## src/rtl/serial_adder_pkg.sv

```systemverilog
// Shared definitions for the bit-serial adder: state encoding and default operand width.
package serial_adder_pkg;

  localparam int WIDTH_DEFAULT = 8;

  typedef enum logic [1:0] {
    IDLE = 2'd0,
    RUN  = 2'd1,
    FIN  = 2'd2
  } state_e;

endpackage

```

## src/rtl/serial_adder_full_adder.sv

```systemverilog
// One-bit full adder used as the bit-slice datapath of serial_adder.
module full_adder (
  output logic s,
  output logic cout,
  input  logic x,
  input  logic y,
  input  logic cin
);

  assign s    = x ^ y ^ cin;
  assign cout = (x & y) | (cin & (x ^ y));

endmodule

```

## src/rtl/serial_adder.sv

```systemverilog
// Bit-serial adder: one bit per clock, LSB first, through a single full_adder slice.
// state | meaning
// IDLE  | waiting for start; sum/cout hold the last result
// RUN   | WIDTH cycles, one operand bit pair per cycle
// FIN   | one-cycle done pulse, then back to IDLE
module serial_adder
  import serial_adder_pkg::*;
#(
  parameter int WIDTH = WIDTH_DEFAULT
) (
  input  logic             clk,
  input  logic             rst,
  input  logic             start,
  input  logic [WIDTH-1:0] a,
  input  logic [WIDTH-1:0] b,
  input  logic             cin,
  output logic             busy,
  output logic             done,
  output logic [WIDTH-1:0] sum,
  output logic             cout
);

  localparam int CNT_W = $clog2(WIDTH + 1);

  state_e           state_q, state_d;
  logic [WIDTH-1:0] a_q, a_d, b_q, b_d, res_q, res_d, sum_q, sum_d;
  logic             carry_q, carry_d, cout_q, cout_d;
  logic             busy_q, busy_d, done_q, done_d;
  logic [CNT_W-1:0] cnt_q, cnt_d;
  logic             fa_s, fa_c, last_bit;

  full_adder u_fa (
    .s    (fa_s),
    .cout (fa_c),
    .x    (a_q[0]),
    .y    (b_q[0]),
    .cin  (carry_q)
  );

  assign last_bit = (cnt_q == CNT_W'(WIDTH - 1));

  always_ff @(posedge clk or posedge rst) begin
    if (rst) begin
      state_q <= IDLE;
      a_q     <= '0;
      b_q     <= '0;
      res_q   <= '0;
      sum_q   <= '0;
      carry_q <= 1'b0;
      cout_q  <= 1'b0;
      cnt_q   <= '0;
      busy_q  <= 1'b0;
      done_q  <= 1'b0;
    end else begin
      state_q <= state_d;
      a_q     <= a_d;
      b_q     <= b_d;
      res_q   <= res_d;
      sum_q   <= sum_d;
      carry_q <= carry_d;
      cout_q  <= cout_d;
      cnt_q   <= cnt_d;
      busy_q  <= busy_d;
      done_q  <= done_d;
    end
  end

  always_comb begin
    state_d = state_q;
    unique case (state_q)
      IDLE:    if (start) state_d = RUN;
      RUN:     if (last_bit) state_d = FIN;
      FIN:     state_d = IDLE;
      default: state_d = IDLE;
    endcase
  end

  // busy/done are registered from the next state so they leave the block straight from flops.
  always_comb begin
    a_d     = a_q;
    b_d     = b_q;
    res_d   = res_q;
    sum_d   = sum_q;
    carry_d = carry_q;
    cout_d  = cout_q;
    cnt_d   = cnt_q;
    busy_d  = (state_d == RUN);
    done_d  = (state_d == FIN);
    unique case (state_q)
      IDLE: begin
        if (start) begin
          a_d     = a;
          b_d     = b;
          carry_d = cin;
          cnt_d   = '0;
        end
      end
      RUN: begin
        res_d   = {fa_s, res_q[WIDTH-1:1]};
        a_d     = a_q >> 1;
        b_d     = b_q >> 1;
        carry_d = fa_c;
        cnt_d   = cnt_q + CNT_W'(1);
        if (last_bit) begin
          sum_d  = {fa_s, res_q[WIDTH-1:1]};
          cout_d = fa_c;
        end
      end
      default: ;
    endcase
  end

  assign busy = busy_q;
  assign done = done_q;
  assign sum  = sum_q;
  assign cout = cout_q;

endmodule

```

## config.mk

```make
export PLATFORM = asap7
export DESIGN_NAME = serial_adder
export DESIGN_NICKNAME = d
export VERILOG_FILES = /design/src/rtl/serial_adder_pkg.sv /design/src/rtl/serial_adder_full_adder.sv /design/src/rtl/serial_adder.sv
export SDC_FILE = /design/constraint.sdc
export NUM_CORES = 1
export LEC_CHECK = 0
export BUFFER_PORTS_ARGS = -buffer_cell BUFx2_ASAP7_75t_R
export CORE_MARGIN = 0.5
export CORE_UTILIZATION = 35
export CORNER = TC
export DETAILED_ROUTE_END_ITERATION = 12
export SETUP_SLACK_MARGIN = 40.0
export SYNTH_ARGS = -nofsm -noshare
export SYNTH_HDL_FRONTEND = slang
export SYNTH_SLANG_ARGS = --single-unit
export TNS_END_PERCENT = 10
```

## constraint.sdc

```tcl
# times in ps, capacitances in fF
create_clock -name clk -period 240 [get_ports clk]
set_input_delay 36 -clock clk [delete_from_list [all_inputs] [get_ports clk]]
set_output_delay 36 -clock clk [all_outputs]
set_load 2 [all_outputs]
```

Word-level counts from Yosys, hierarchy flattened
Index checks and enable logic that the tools add are counted.
{"block": "op_classes", "n_addsub": 1, "n_eq_ne": 5, "mux": 11, "bitwise_logic": 5, "reduce_logical": 4}
{"op": "8-bit one-hot mux with 2 select lines", "count": 2}
{"op": "8-bit 2-to-1 mux", "count": 2}
{"op": "4-bit one-hot mux with 2 select lines", "count": 1}
{"op": "4-bit by 1-bit adder with 4-bit output (second input constant)", "count": 1}
{"op": "2-bit by 1-bit == test with 1-bit output (second input constant)", "count": 2}
{"op": "4-bit by 3-bit == test with 1-bit output (second input constant)", "count": 1}
{"op": "2-bit 2-to-1 mux", "count": 2}
{"op": "4-bit 2-to-1 mux", "count": 1}
{"op": "2-bit one-hot mux with 2 select lines", "count": 1}
{"op": "2-bit AND reduction", "count": 2}
{"op": "1-bit bitwise AND", "count": 2}
{"op": "2-bit == test (second input constant)", "count": 1}
{"op": "2-bit zero test", "count": 1}
{"op": "2-bit inequality test (second input constant)", "count": 1}
{"op": "1-bit one-hot mux with 2 select lines", "count": 1}
{"op": "2-bit nonzero test", "count": 1}
{"op": "1-bit bitwise XOR", "count": 2}
{"op": "1-bit 2-to-1 mux", "count": 1}
{"op": "1-bit OR", "count": 1}
{"block": "totals", "reg_bits": 42, "output_inout_bits": 11, "wordCells": 36}

Depth between registers and ports, before layout
Gate-level depths: netlist of the first run.
{"block": "depth", "depth_word": 4, "depth_mapped": 6, "depth_no_buf": 5}

Hierarchy
From an unflattened synthesis of the first run, not the netlist that was laid out.
{"block": "unflattened", "cells_unflattened": 193, "hier_area_um2": 28.285}
{"mod": "serial_adder", "n_inst": 1, "cells_each": 190, "area_per_inst_um2": 27.935, "seq_area_each_um2": 14.784}
{"mod": "full_adder", "n_inst": 1, "cells_each": 3, "area_per_inst_um2": 0.350, "seq_area_each_um2": 0.000}

Worst setup path before layout of the first run
OpenSTA, ideal clock, no wires.
{"block": "synth_path", "kind": "reg-to-reg", "startpoint": "register, netlist name done", "endpoint": "register a_q[0]", "arrival_ps": 203.9, "required_ps": 212.1, "setup_slack_ps": 8.2, "stages_incl_launch_ff": 6, "period_less_slack_ps": 231.8, "cell_sequence": "DFFASRHQNx1 > INVx3 > BUFx3 > OR3x1 > OA211x2 > AOI21x1"}
{"element": "end signal: assignment", "line_no": "serial_adder.sv:45", "rtl": "a_q <= '0;"}
{"element": "end signal: assignment", "line_no": "serial_adder.sv:56", "rtl": "a_q <= a_d;"}
{"element": "end: declaration", "line_no": "serial_adder.sv:26", "rtl": "logic [WIDTH-1:0] a_q, a_d, b_q, b_d, res_q, res_d, sum_q, sum_d;"}

Final worst setup path of the first run
{"block": "layout_path", "startpoint": "register cnt_q[2]", "endpoint": "register sum_q[3], in the netlist sum[3]"}
{"block": "layout_via", "elab_chain_len": 2}
{"element": "start: declaration", "line_no": "serial_adder.sv:29", "rtl": "logic [CNT_W-1:0] cnt_q, cnt_d;"}
{"element": "start signal: assignment", "line_no": "serial_adder.sv:62", "rtl": "cnt_q <= cnt_d;"}
{"element": "4-bit by 3-bit == test with 1-bit output", "line_no": "serial_adder.sv:40", "rtl": "assign last_bit = (cnt_q == CNT_W'(WIDTH - 1));"}
{"element": "2-bit AND reduction (no line)"}
{"element": "end signal: assignment", "line_no": "serial_adder.sv:59", "rtl": "sum_q <= sum_d;"}
{"element": "end: declaration", "line_no": "serial_adder.sv:26"}
Every way passes these cells.
A chain may end at the register's enable or synchronous reset.

==> results list, run 1 <==
- The floorplan step defined a die boundary enclosing 99.7 um2.
- List of cells traversed by the critical path: OR3x1, OR4x1, BUFx6f, AND2x2, AOI21x1
* Number of pins with negative max-slew slack in the final report: 0
* Area occupied by multi-input gates: 10.5 um2
- The cell sitting at the root of the clock tree is a BUFx2_ASAP7_75t_R.
* Standard cell core area: 79.4 um2
- The die is 9.99 um wide.
- Effective utilization at floorplan: 35.6%
- For the finished layout, the period the worst path requires is 228 ps.
- Number of buffers between clock root and the deepest sink: 2
- STA classifies the critical path endpoint as a flop.
- Pre-antenna DRT Iters: 2
- Crit path buf inv count: 1
- Final setup fails: 0
* # placed instances: 324
* Startpoint Class: flop
- Counting the fill cells in the layout gives 444.
- Total number of vias: 1938
* Synthesis-to-layout area growth: 26.9%
- Synth Warn #: 1
- The kind of cell with the highest combined delay along the critical path is simple AND/OR/NAND/NOR gates.
- The worst setup path is of the flop to flop kind.
* Fraction of final layout cells with drive strength greater than 1: 33.8%
* Post-synthesis xor/xnor area fraction: 0%
* Mean post-synth cell area: 0.152 um2
* Worst voltage drop across the vdd grid: 5.80 mV
- Slew Limit Headroom: 64.4%
* Clock Skew: 4.87 ps
* Via-to-Cell Ratio: 5.68
- The first global-routing pass estimated 837 um of wire.
- The synthesized netlist devotes 23.3% of its cell area to compound gates.
* Half-perimeter wire length after placement: 347 um
* Number of H-tree levels: 2
- The tree built by TritonCTS fans out to 39 sinks.
- Minimum setup slack in the final design: 12.4 ps
* Highest cell delay on the worst timing path: 69 ps
- The cell count after synthesis came out at 186.
- In this run the core area contains 33 standard-cell rows.
- For the worst setup path, the data required time is 275 ps.
* Vert. Die Dim: 9.99 um
- After synthesis, the largest family of logic cells by area is compound AO/OA/AOI/OAI gates.
* Area of placed instances: 34.2 um2
- After routing, the total negative slack on setup checks comes to 0 ps.
* DRC viols: 0
- Power per Cell Area: 30600 nW/um2
* Worst Hold Slack: 2.57 ps
- I/O pin total: 31
- Pin count of the biggest net entering global routing: 28
- Leakage power: 23.3 nW
* Violation count after the first detailed-routing iteration: 38
* Hold Violations, Final: 0
- Outcome: completed
- Number of cells traversed by the worst register-to-register path: 5
- 0 antenna diodes ended up in the layout.
- Static timing analysis puts the maximum clock frequency at 4390 MHz.
* Non-filler cells, final: 341
- After clock tree synthesis, the clock-pin slew on the worst setup and hold paths is 36 ps.
- Sequential area share after synthesis: 52.3%
- The number of global-route vias before repair is 1867.
- Once layout is complete, the utilization of the core stands at 45.2%.
- Power consumption: 1.10 mW
- Crit path DAT: 262 ps
- The finished cells cover 35.9 um2.
- Netlist area before placement: 28.3 um2
- Simple logic cell fraction of the synthesized area: 13.3%
* Total routed wirelength: 488 um
* Routability Congestion: 0.500
- Standard cell with the maximum stage delay on the critical path: DFFASRHQNx1_ASAP7_75t_R
* Count of distinct cell types in the synthesized netlist: 25
- Type of the most critical hold path: primary input to asynchronous set/reset pin
* Antenna Nets Post-Route: 0
- The total overflow left after global routing is 0.
- At the placement stage, the worst setup path has a slack of 4.94 ps.
* Final period util: 94.8%
* Adder-cell share of the synthesized area: 0.722%
* Maximum Capacitance Violations: 0
- Number of buffers created by CTS: 5
* Nets: 296
* Maximum fanout count along the critical path: 10
- Clock tree from TritonCTS: done
- Unrepaired setup endpoints after global routing: true
- Buffers added on ports: 30
- Latest clock arrival within the worst-skew pair: 52 ps
- For the pin with the worst max-slew slack, the measured transition is 114 ps.
* Overall Global Routing Usage: 6.58%
- The synthesized design contains 39 register bits.
- Across the whole layout, storage elements account for 14.8 um2.
* Logic depth of the worst setup path including buffers: 5
- Leaving out fill and tap cells, the most frequent cells in the layout are 39 x DFFASRHQNx1_ASAP7_75t_R, 39 x TIEHIx1_ASAP7_75t_R, 36 x BUFx2_ASAP7_75t_R, 34 x INVx1_ASAP7_75t_R, 31 x AOI21x1_ASAP7_75t_R.
- Dividing the detail-routed wire length by the instance count gives 1.43 um.
[worst paths after layout]
| check | start | end | slack [ps] |
|---|---|---|---|
| setup / recovery | cnt_q[2]$_DFFE_PP0P_ | sum[3]$_DFFE_PP0P_ | 12 |
| hold / removal | rst | sum[3]$_DFFE_PP0P_ | 3 |
| setup reg to reg | cnt_q[2]$_DFFE_PP0P_ | sum[3]$_DFFE_PP0P_ | 12 |
| hold reg to reg | b_q[1]$_DFFE_PP0P_ | b_q[1]$_DFFE_PP0P_ | 54 |
| max in group asynchronous | rst | b_q[6]$_DFFE_PP0P_ | 155 |
| min in group clk | a[4] | a_q[4]$_DFFE_PP0P_ | 15 |
[repair_timing]
item,in CTS,in global routing
setup buffers,7,0
gates cloned,1,0
resized for setup,7,0
hold buffers,2,0
pin swaps,1,0
endpoints found under the setup margin,36,36
endpoints found under the hold margin,2,0
[where the power goes]
| group | switching [mW] | internal [mW] | total (mW) |
|---|---|---|---|
| registers | 0.0680 | 0.325 | 0.393 |
| logic | 0.281 | 0.309 | 0.590 |
| clock network | 0.0616 | 0.0527 | 0.114 |
| total | 0.411 | 0.686 | 1.10 |
[area by class of cell]
type | instances | area share [%]
inverter | 36 | 4.76
tie | 39 | 4.76
clock buffer | 7 | 2.07
timing repair inverter | 1 | 0.122
multi-input combinational | 100 | 29.4
sequential | 39 | 41.2
timing repair buffer | 53 | 12.3
tap | 66 | 5.37
[sequential cells by signal (all words and copies together), names as in the netlist]
signal   flops
cout         1
a_q          8
sum          8
busy         1
cnt_q        4
res_q        7
b_q          8
done         1
carry_q      1
[logic make-up (layout without fill, tap and decap cells)]
group	Yosys count	in the layout
AOI/OAI and AO/OA	57	57
adders and majority gates	1	1
buffers and inverters	46	97
DFF	39	39
other	1	39
and+or+nand+nor	42	42
[layer usage]
layer  part of all wire (%)  routed length (um)  GRT usage (%)
M2                       41                 198           15.5
M3                       51                 247           13.0
M4                      5.5                  27           1.73
M5                      3.3                  16           1.92
M6                        0                   0              0
M7                        0                   0              0
[synthesized netlist by cell type]
library cell             count  area, um2
TIEHIx1_ASAP7_75t_R          1     0.0437
FAx1_ASAP7_75t_R             1      0.204
OR3x1_ASAP7_75t_R           17       1.49
OA211x2_ASAP7_75t_R         15       1.75
OR4x1_ASAP7_75t_R            1      0.102
OAI21x1_ASAP7_75t_R          1      0.117
NAND2x2_ASAP7_75t_R          1      0.146
AO22x1_ASAP7_75t_R           3      0.394
DFFASRHQNx1_ASAP7_75t_R     39       14.8
OAI22x1_ASAP7_75t_R          1      0.146
BUFx6f_ASAP7_75t_R           3      0.437
INVx5_ASAP7_75t_R            1      0.102
AND2x2_ASAP7_75t_R          11      0.962
AOI21x1_ASAP7_75t_R         31       3.62
INVx2_ASAP7_75t_R            1     0.0583
AND3x1_ASAP7_75t_R           9      0.787
BUFx2_ASAP7_75t_R            1     0.0729
INVx3_ASAP7_75t_R            1     0.0729
BUFx3_ASAP7_75t_R            5      0.437
AO21x1_ASAP7_75t_R           3      0.262
BUFx12f_ASAP7_75t_R          1      0.262
OA21x2_ASAP7_75t_R           3      0.306
NAND2x1_ASAP7_75t_R          2      0.175
NOR2x1_ASAP7_75t_R           1     0.0875
INVx1_ASAP7_75t_R           33       1.44
Note: power is estimated with default switching activity, not from simulation.
==> run 2: changes to the inputs <==
--- a/config.mk
+++ b/config.mk
@@ -7,9 +7,10 @@
 export LEC_CHECK = 0
 export BUFFER_PORTS_ARGS = -buffer_cell BUFx2_ASAP7_75t_R
 export CORE_MARGIN = 0.5
-export CORE_UTILIZATION = 35
+export CORE_UTILIZATION = 51
 export CORNER = TC
 export DETAILED_ROUTE_END_ITERATION = 12
+export PLACE_DENSITY = 0.76
 export SETUP_SLACK_MARGIN = 40.0
 export SYNTH_ARGS = -nofsm -noshare
 export SYNTH_HDL_FRONTEND = slang
==> results list, run 2 (synthesis gave the netlist of run 1 again) <==
- Maximum fanout count along the critical path: 10
- The final-report max-slew violation count was 0.
* Root Buffer: BUFx2_ASAP7_75t_R
- For this design the ratio of total power to cell area is 31100 nW/um2.
- The smallest clock period supported by the final layout is computed as 230 ps.
* Wire length of the first global-routing pass: 778 um
- Via-to-Cell Ratio: 6.07
- The finished cells cover 36.0 um2.
- STA puts the critical path data required time at 275 ps.
* Slew Limit Headroom: 64.3%
- For this design the static power due to leakage is 24.5 nW.
- Detailed placement ended at an HPWL of 316 um.
* Nets: 296
* Final period util: 96.0%
* Non-filler cells, final: 329
- Worst voltage drop across the vdd grid: 6.83 mV
* Horiz. Die Dim: 8.44 um
* Clock Skew: 5.96 ps
- Diode count: 0
* Antenna Nets Post-Route: 0
- From bottom edge to top edge, the die measures 8.44 um.
* # placed instances: 310
* Final setup fails: 0
* Number of H-tree levels: 2
- Highest achievable clock rate: 4340 MHz
- Leading cell types in the layout, fill and taps excluded: 39 x DFFASRHQNx1_ASAP7_75t_R, 39 x TIEHIx1_ASAP7_75t_R, 36 x BUFx2_ASAP7_75t_R, 33 x INVx1_ASAP7_75t_R, 31 x AOI21x1_ASAP7_75t_R
- I/O pin total: 31
- Via count of the first global-routing pass: 1773
- Hold Violations, Final: 0
* Fillers: 299
- Total overflow reported by the global router: 0
- Across the run, the number of max-cap violations was 0.
- Crit path DAT: 265 ps
* Overall Global Routing Usage: 8.87%
- Number of buffers between clock root and the deepest sink: 2
* Pin count of the biggest net entering global routing: 28
- TritonCTS built the clock tree.
- Port buffering added 30 buffers.
- After detailed placement, the total cell area comes to 33.7 um2.
- Wires add up to 475 um.
- At the end of routability-driven placement, the weighted congestion stood at 0.524.
* Synthesis-to-layout area growth: 27.5%
- Setup crit end kind: flop
- The post-route netlist has 34.2% of its cells at a drive strength greater than 1.
* Standard cell core area: 53.9 um2
- Setup repair after global routing could not meet its margin everywhere.
* Pre-antenna DRT Iters: 4
- Row generation in the floorplan step produced 27 rows.
* Latest clock arrival within the worst-skew pair: 54 ps
- Clock tree synthesis found a total of 39 sinks.
- Number of buffers created by CTS: 5
* Wire per inst: 1.44 um
- STA classifies the critical path startpoint as a flop.
- The floorplan step defined a die boundary enclosing 71.3 um2.
- Clock-pin slew on the worst setup and hold paths: 37 ps
* Type of the most critical hold path: primary input to asynchronous set/reset pin
- The worst setup path is of the flop to flop kind.
- Setup_tns: 0 ps
- The first routing iteration left 60 violations.
- The multi-input combinational cells in the finished layout cover a total of 10.7 um2.
- Total number of vias: 1997
- Slew at the pin with the worst max-slew slack: 114 ps
- Effective utilization at floorplan: 52.4%
* Total area of sequential cells: 14.8 um2
- Outcome: completed
* DRC viols: 0
## run 2: area by class of cell
type	instances	area share (%)
Tie cell	39	4.74
Multi-Input combinational cell	101	29.7
Sequential cell	39	41.1
Clock buffer	7	2.06
Timing Repair Buffer	53	13.4
Inverter	36	4.70
Tap cell	54	4.37
## run 2: path summary, 6_finish.rpt
kind	depth (start not counted)	startpoint	slack (ps)	endpoint
worst max register to register	5	cnt_q[0]$_DFFE_PP0P_	10	sum[2]$_DFFE_PP0P_
max in group asynchronous	3	rst	157	a_q[6]$_DFFE_PP0P_
worst max-delay path	5	cnt_q[0]$_DFFE_PP0P_	10	sum[2]$_DFFE_PP0P_
min in group clk	4	a[4]	14	a_q[4]$_DFFE_PP0P_
worst min-delay path	2	rst	2	sum[3]$_DFFE_PP0P_
worst min register to register	1	b_q[1]$_DFFE_PP0P_	56	b_q[1]$_DFFE_PP0P_
## run 2: power by group
part	total, mW	leakage, nW	switching, mW	internal, mW
combinational	0.614	16.7	0.286	0.328
clock	0.113	0.887	0.0604	0.0526
sequential	0.394	6.88	0.0687	0.325
## run 2: through the flow
step | total power [mW] | setup slack (ps) | hold slack, ps | utilization (%)
final | 1.12 | 9.61 | 1.99 | 66.8
after global routing | 1.16 | 4.09 | 2.45 | 66.8
after CTS | 1.10 | 10.9 | 3.13 | 65.7
after detailed placement | 0.965 | 12.5 | 57.4 | 62.5
after global placement | 0.959 | 13.7 | 57.0 | 62.5
after floorplan | 0.880 | 14.0 | 42.7 | -
## run 2: what timing repair did
item	in CTS	in global routing
setup buffers	6	2
hold endpoints to repair	2	0
pin swaps	1	1
hold buffers	2	0
resized for setup	4	6
gates cloned	1	1
endpoints found under the setup margin	36	34
## run 2: worst max-delay path: stages (launching register included)
cell and delay, ps:
DFFASRHQNx1_ASAP7_75t_R 67, OR3x1_ASAP7_75t_R 40, OR4x1_ASAP7_75t_R 42, BUFx6f_ASAP7_75t_R 25
AND2x2_ASAP7_75t_R 24, AOI21x1_ASAP7_75t_R 12
## run 2: metal layers
metal	track usage, %	wire [um]
M6	0	0
M5	3.27	18
M2	22.4	181
M4	2.35	46
M3	16.1	228
M7	0	0
==> run 3: changes to the inputs <==
==> constraint.sdc (replaced) <==
# times in ps, capacitances in fF
create_clock -name clk -period 240 [get_ports clk]
set_input_delay 36 -clock clk [delete_from_list [all_inputs] [get_ports clk]]
set_output_delay 36 -clock clk [all_outputs]
set_load 5 [all_outputs]
==> results list, run 3 (synthesis gave the netlist of run 1 again) <==
- The placed instances occupy a cell area of 33.5 um2.
- The first global-routing pass estimated 816 um of wire.
- At the end of the flow, the number of nets in the layout was 301.
- The critical path contains buffers and inverters numbering 2 combined.
* Routability Congestion: 0.547
- After detailed routing, no signal wire sits above M5.
- Type of the most critical hold path: primary input to flop
- Detailed routing placed a total of 239 um of wire on M3.
- After detailed routing, the average wire length per cell comes to 1.44 um.
* Latest clock arrival within the worst-skew pair: 54 ps
- Diode count: 0
* Hold Violations, Final: 0
* Half-perimeter wire length after placement: 307 um
- Crit path DAT: 263 ps
- The die is 8.44 um wide.
- The worst register-to-register path has a depth of 5.
- In the routed layout, each cell is associated on average with a via count of 6.01.
- The final-report max-slew violation count was 0.
- Post-layout instance area: 36.5 um2
* Effective utilization at floorplan: 52.4%
- I/O pin total: 31
* Wl on M2: 179 um
* Area occupied by multi-input gates: 10.7 um2
* Layout Utilization: 67.6%
- Hold Path Cell Cnt: 3
* Leakage power: 25.2 nW
- Overall Global Routing Usage: 9.41%
- Number of H-tree levels: 2
- Total number of vias: 2014
* Violation count after the first detailed-routing iteration: 40
- Entering global routing, the biggest net connects 40 pins.
- Clock sink total: 39
* Setup crit end kind: flop
- Buffers added on ports: 30
- Root Buffer: BUFx2_ASAP7_75t_R
* Total routed wirelength: 481 um
- Worst reg2reg path startpoint: cnt_q[2]$_DFFE_PP0P_
* Number of buffers created by CTS: 5
* Vert. Die Dim: 8.44 um
- Number of buffers between clock root and the deepest sink: 2
- Crit Reg-Reg Endpoint: cnt_q[3]$_DFFE_PP0P_
- Fin crit period: 227 ps
- The run finished with clean final reports.
- Once detail routing completed, the nets flagged for antenna violations numbered 0.
- Final setup fails: 0
- Via count of the first global-routing pass: 1842
- Across the run, the number of max-cap violations was 0.
- After filler insertion, the fill cell instance count of the layout stands at 274.
- The total area inside the core boundary comes to 53.9 um2.
* Clock Skew: 5.61 ps
- Based on the critical path, the design can be clocked at up to 4400 MHz.
* Total overflow reported by the global router: 0
* Fraction of final layout cells with drive strength greater than 1: 35.6%
- In this run the worst path has a maximum fanout of 11.
* Startpoint Class: flop
- Worst min-delay path endpoint: a_q[7]$_DFFE_PP0P_
- The worst path uses 94.7% of the clock period.
- Critical path's top delay family: simple AND/OR/NAND/NOR gates
- The first TritonRoute pass finished after 4 iterations.
* Wire length on M4: 45 um
- Total area of sequential cells: 14.8 um2
* Slew at the pin with the worst max-slew slack: 116 ps
* Worst voltage drop across the vdd grid: 5.93 mV
* Unrepaired setup endpoints after global routing: true
* Highest cell delay on the worst timing path: 68 ps
- DRC viols: 0
- The die covers 71.3 um2.
- Standard cell with the maximum stage delay on the critical path: DFFASRHQNx1_ASAP7_75t_R
- Leading cell types in the layout, fill and taps excluded: 39 x DFFASRHQNx1_ASAP7_75t_R, 39 x TIEHIx1_ASAP7_75t_R, 36 x BUFx2_ASAP7_75t_R, 33 x INVx1_ASAP7_75t_R, 31 x AOI21x1_ASAP7_75t_R
- TritonCTS built the clock tree.
- Setup_tns: 0 ps
- The startpoint identified for the worst hold timing path is a[7].
* Power per Cell Area: 32000 nW/um2
- The worst pin sits at a relative slew slack of 63.6%.
- Reg-to-reg slack, setup: 13 ps
- Compared with the post-synthesis result, the final layout area differs by 29.0%.
* CP required: 276 ps
- Site row count: 27
* Class of the most critical setup path: flop to flop
* Clock-pin slew on the worst setup and hold paths: 36 ps
* List of cells traversed by the critical path: OR3x1, OR4x1, BUFx6f, INVx5, AO21x1
## run 3: per-layer routing
metal	track usage, %	vias to the layer above
M5	2.77	0
M3	18.2	117
M7	0	-
M1	-	763
M4	2.65	26
M6	0	0
M2	22.8	1108
## run 3: metrics by stage
stage / hold WS (ps) / setup slack [ps] / instances / power, mW
2_1_floorplan: 42.7 / 11.0 / 224 / 0.911
3_3_place_gp: 57.2 / 12.9 / 308 / 0.979
3_5_place_dp: 57.6 / 9.91 / 308 / 0.986
4_1_cts: 12.0 / 14.6 / 330 / 1.13
5_1_grt: 8.16 / 8.14 / 335 / 1.21
6_report: 13.3 / 12.8 / 335 / 1.17
## run 3: worst max-delay path by stage
stage | startpoint | endpoint | slack (ps) | cells after the start
final | cnt_q[2]$_DFFE_PP0P_ | cnt_q[3]$_DFFE_PP0P_ | 13 | 5
after global routing | cnt_q[1]$_DFFE_PP0P_ | cnt_q[3]$_DFFE_PP0P_ | 8 | 5
after CTS | cnt_q[1]$_DFFE_PP0P_ | cnt_q[3]$_DFFE_PP0P_ | 15 | 5
after detailed placement | done$_DFF_PP0_ | sum[7]$_DFFE_PP0P_ | 10 | 5
after global placement | done$_DFF_PP0_ | sum[7]$_DFFE_PP0P_ | 13 | 5
after floorplan | done$_DFF_PP0_ | a_q[0]$_DFFE_PP0P_ | 11 | 5
## run 3: repair_timing
action,in CTS,in global routing
gates resized for setup,8,7
pin swaps,1,3
endpoints found under the hold margin,2,0
setup buffers,10,5
endpoints found under the setup margin,34,46
gates cloned,2,0
hold buffers,2,0
## run 3: layout make-up
| class | instances | area share (%) |
|---|---|---|
| sequential | 39 | 40.6 |
| multi-input combinational | 101 | 29.4 |
| timing repair buffer | 58 | 14.2 |
| tie | 39 | 4.68 |
| inverter | 36 | 4.60 |
| tap | 54 | 4.32 |
| clock buffer | 8 | 2.16 |
## run 3: worst min-delay path, delay by kind of cell
kind	cells	cell delay [ps]
buffers and inverters	2	31
AO/OA/AOI/OAI	1	18
## run 3: where the power goes
group	leakage, nW	internal (mW)	switching (mW)
sequential	6.88	0.325	0.0685
clock	0.887	0.0530	0.0603
combinational	17.5	0.337	0.321
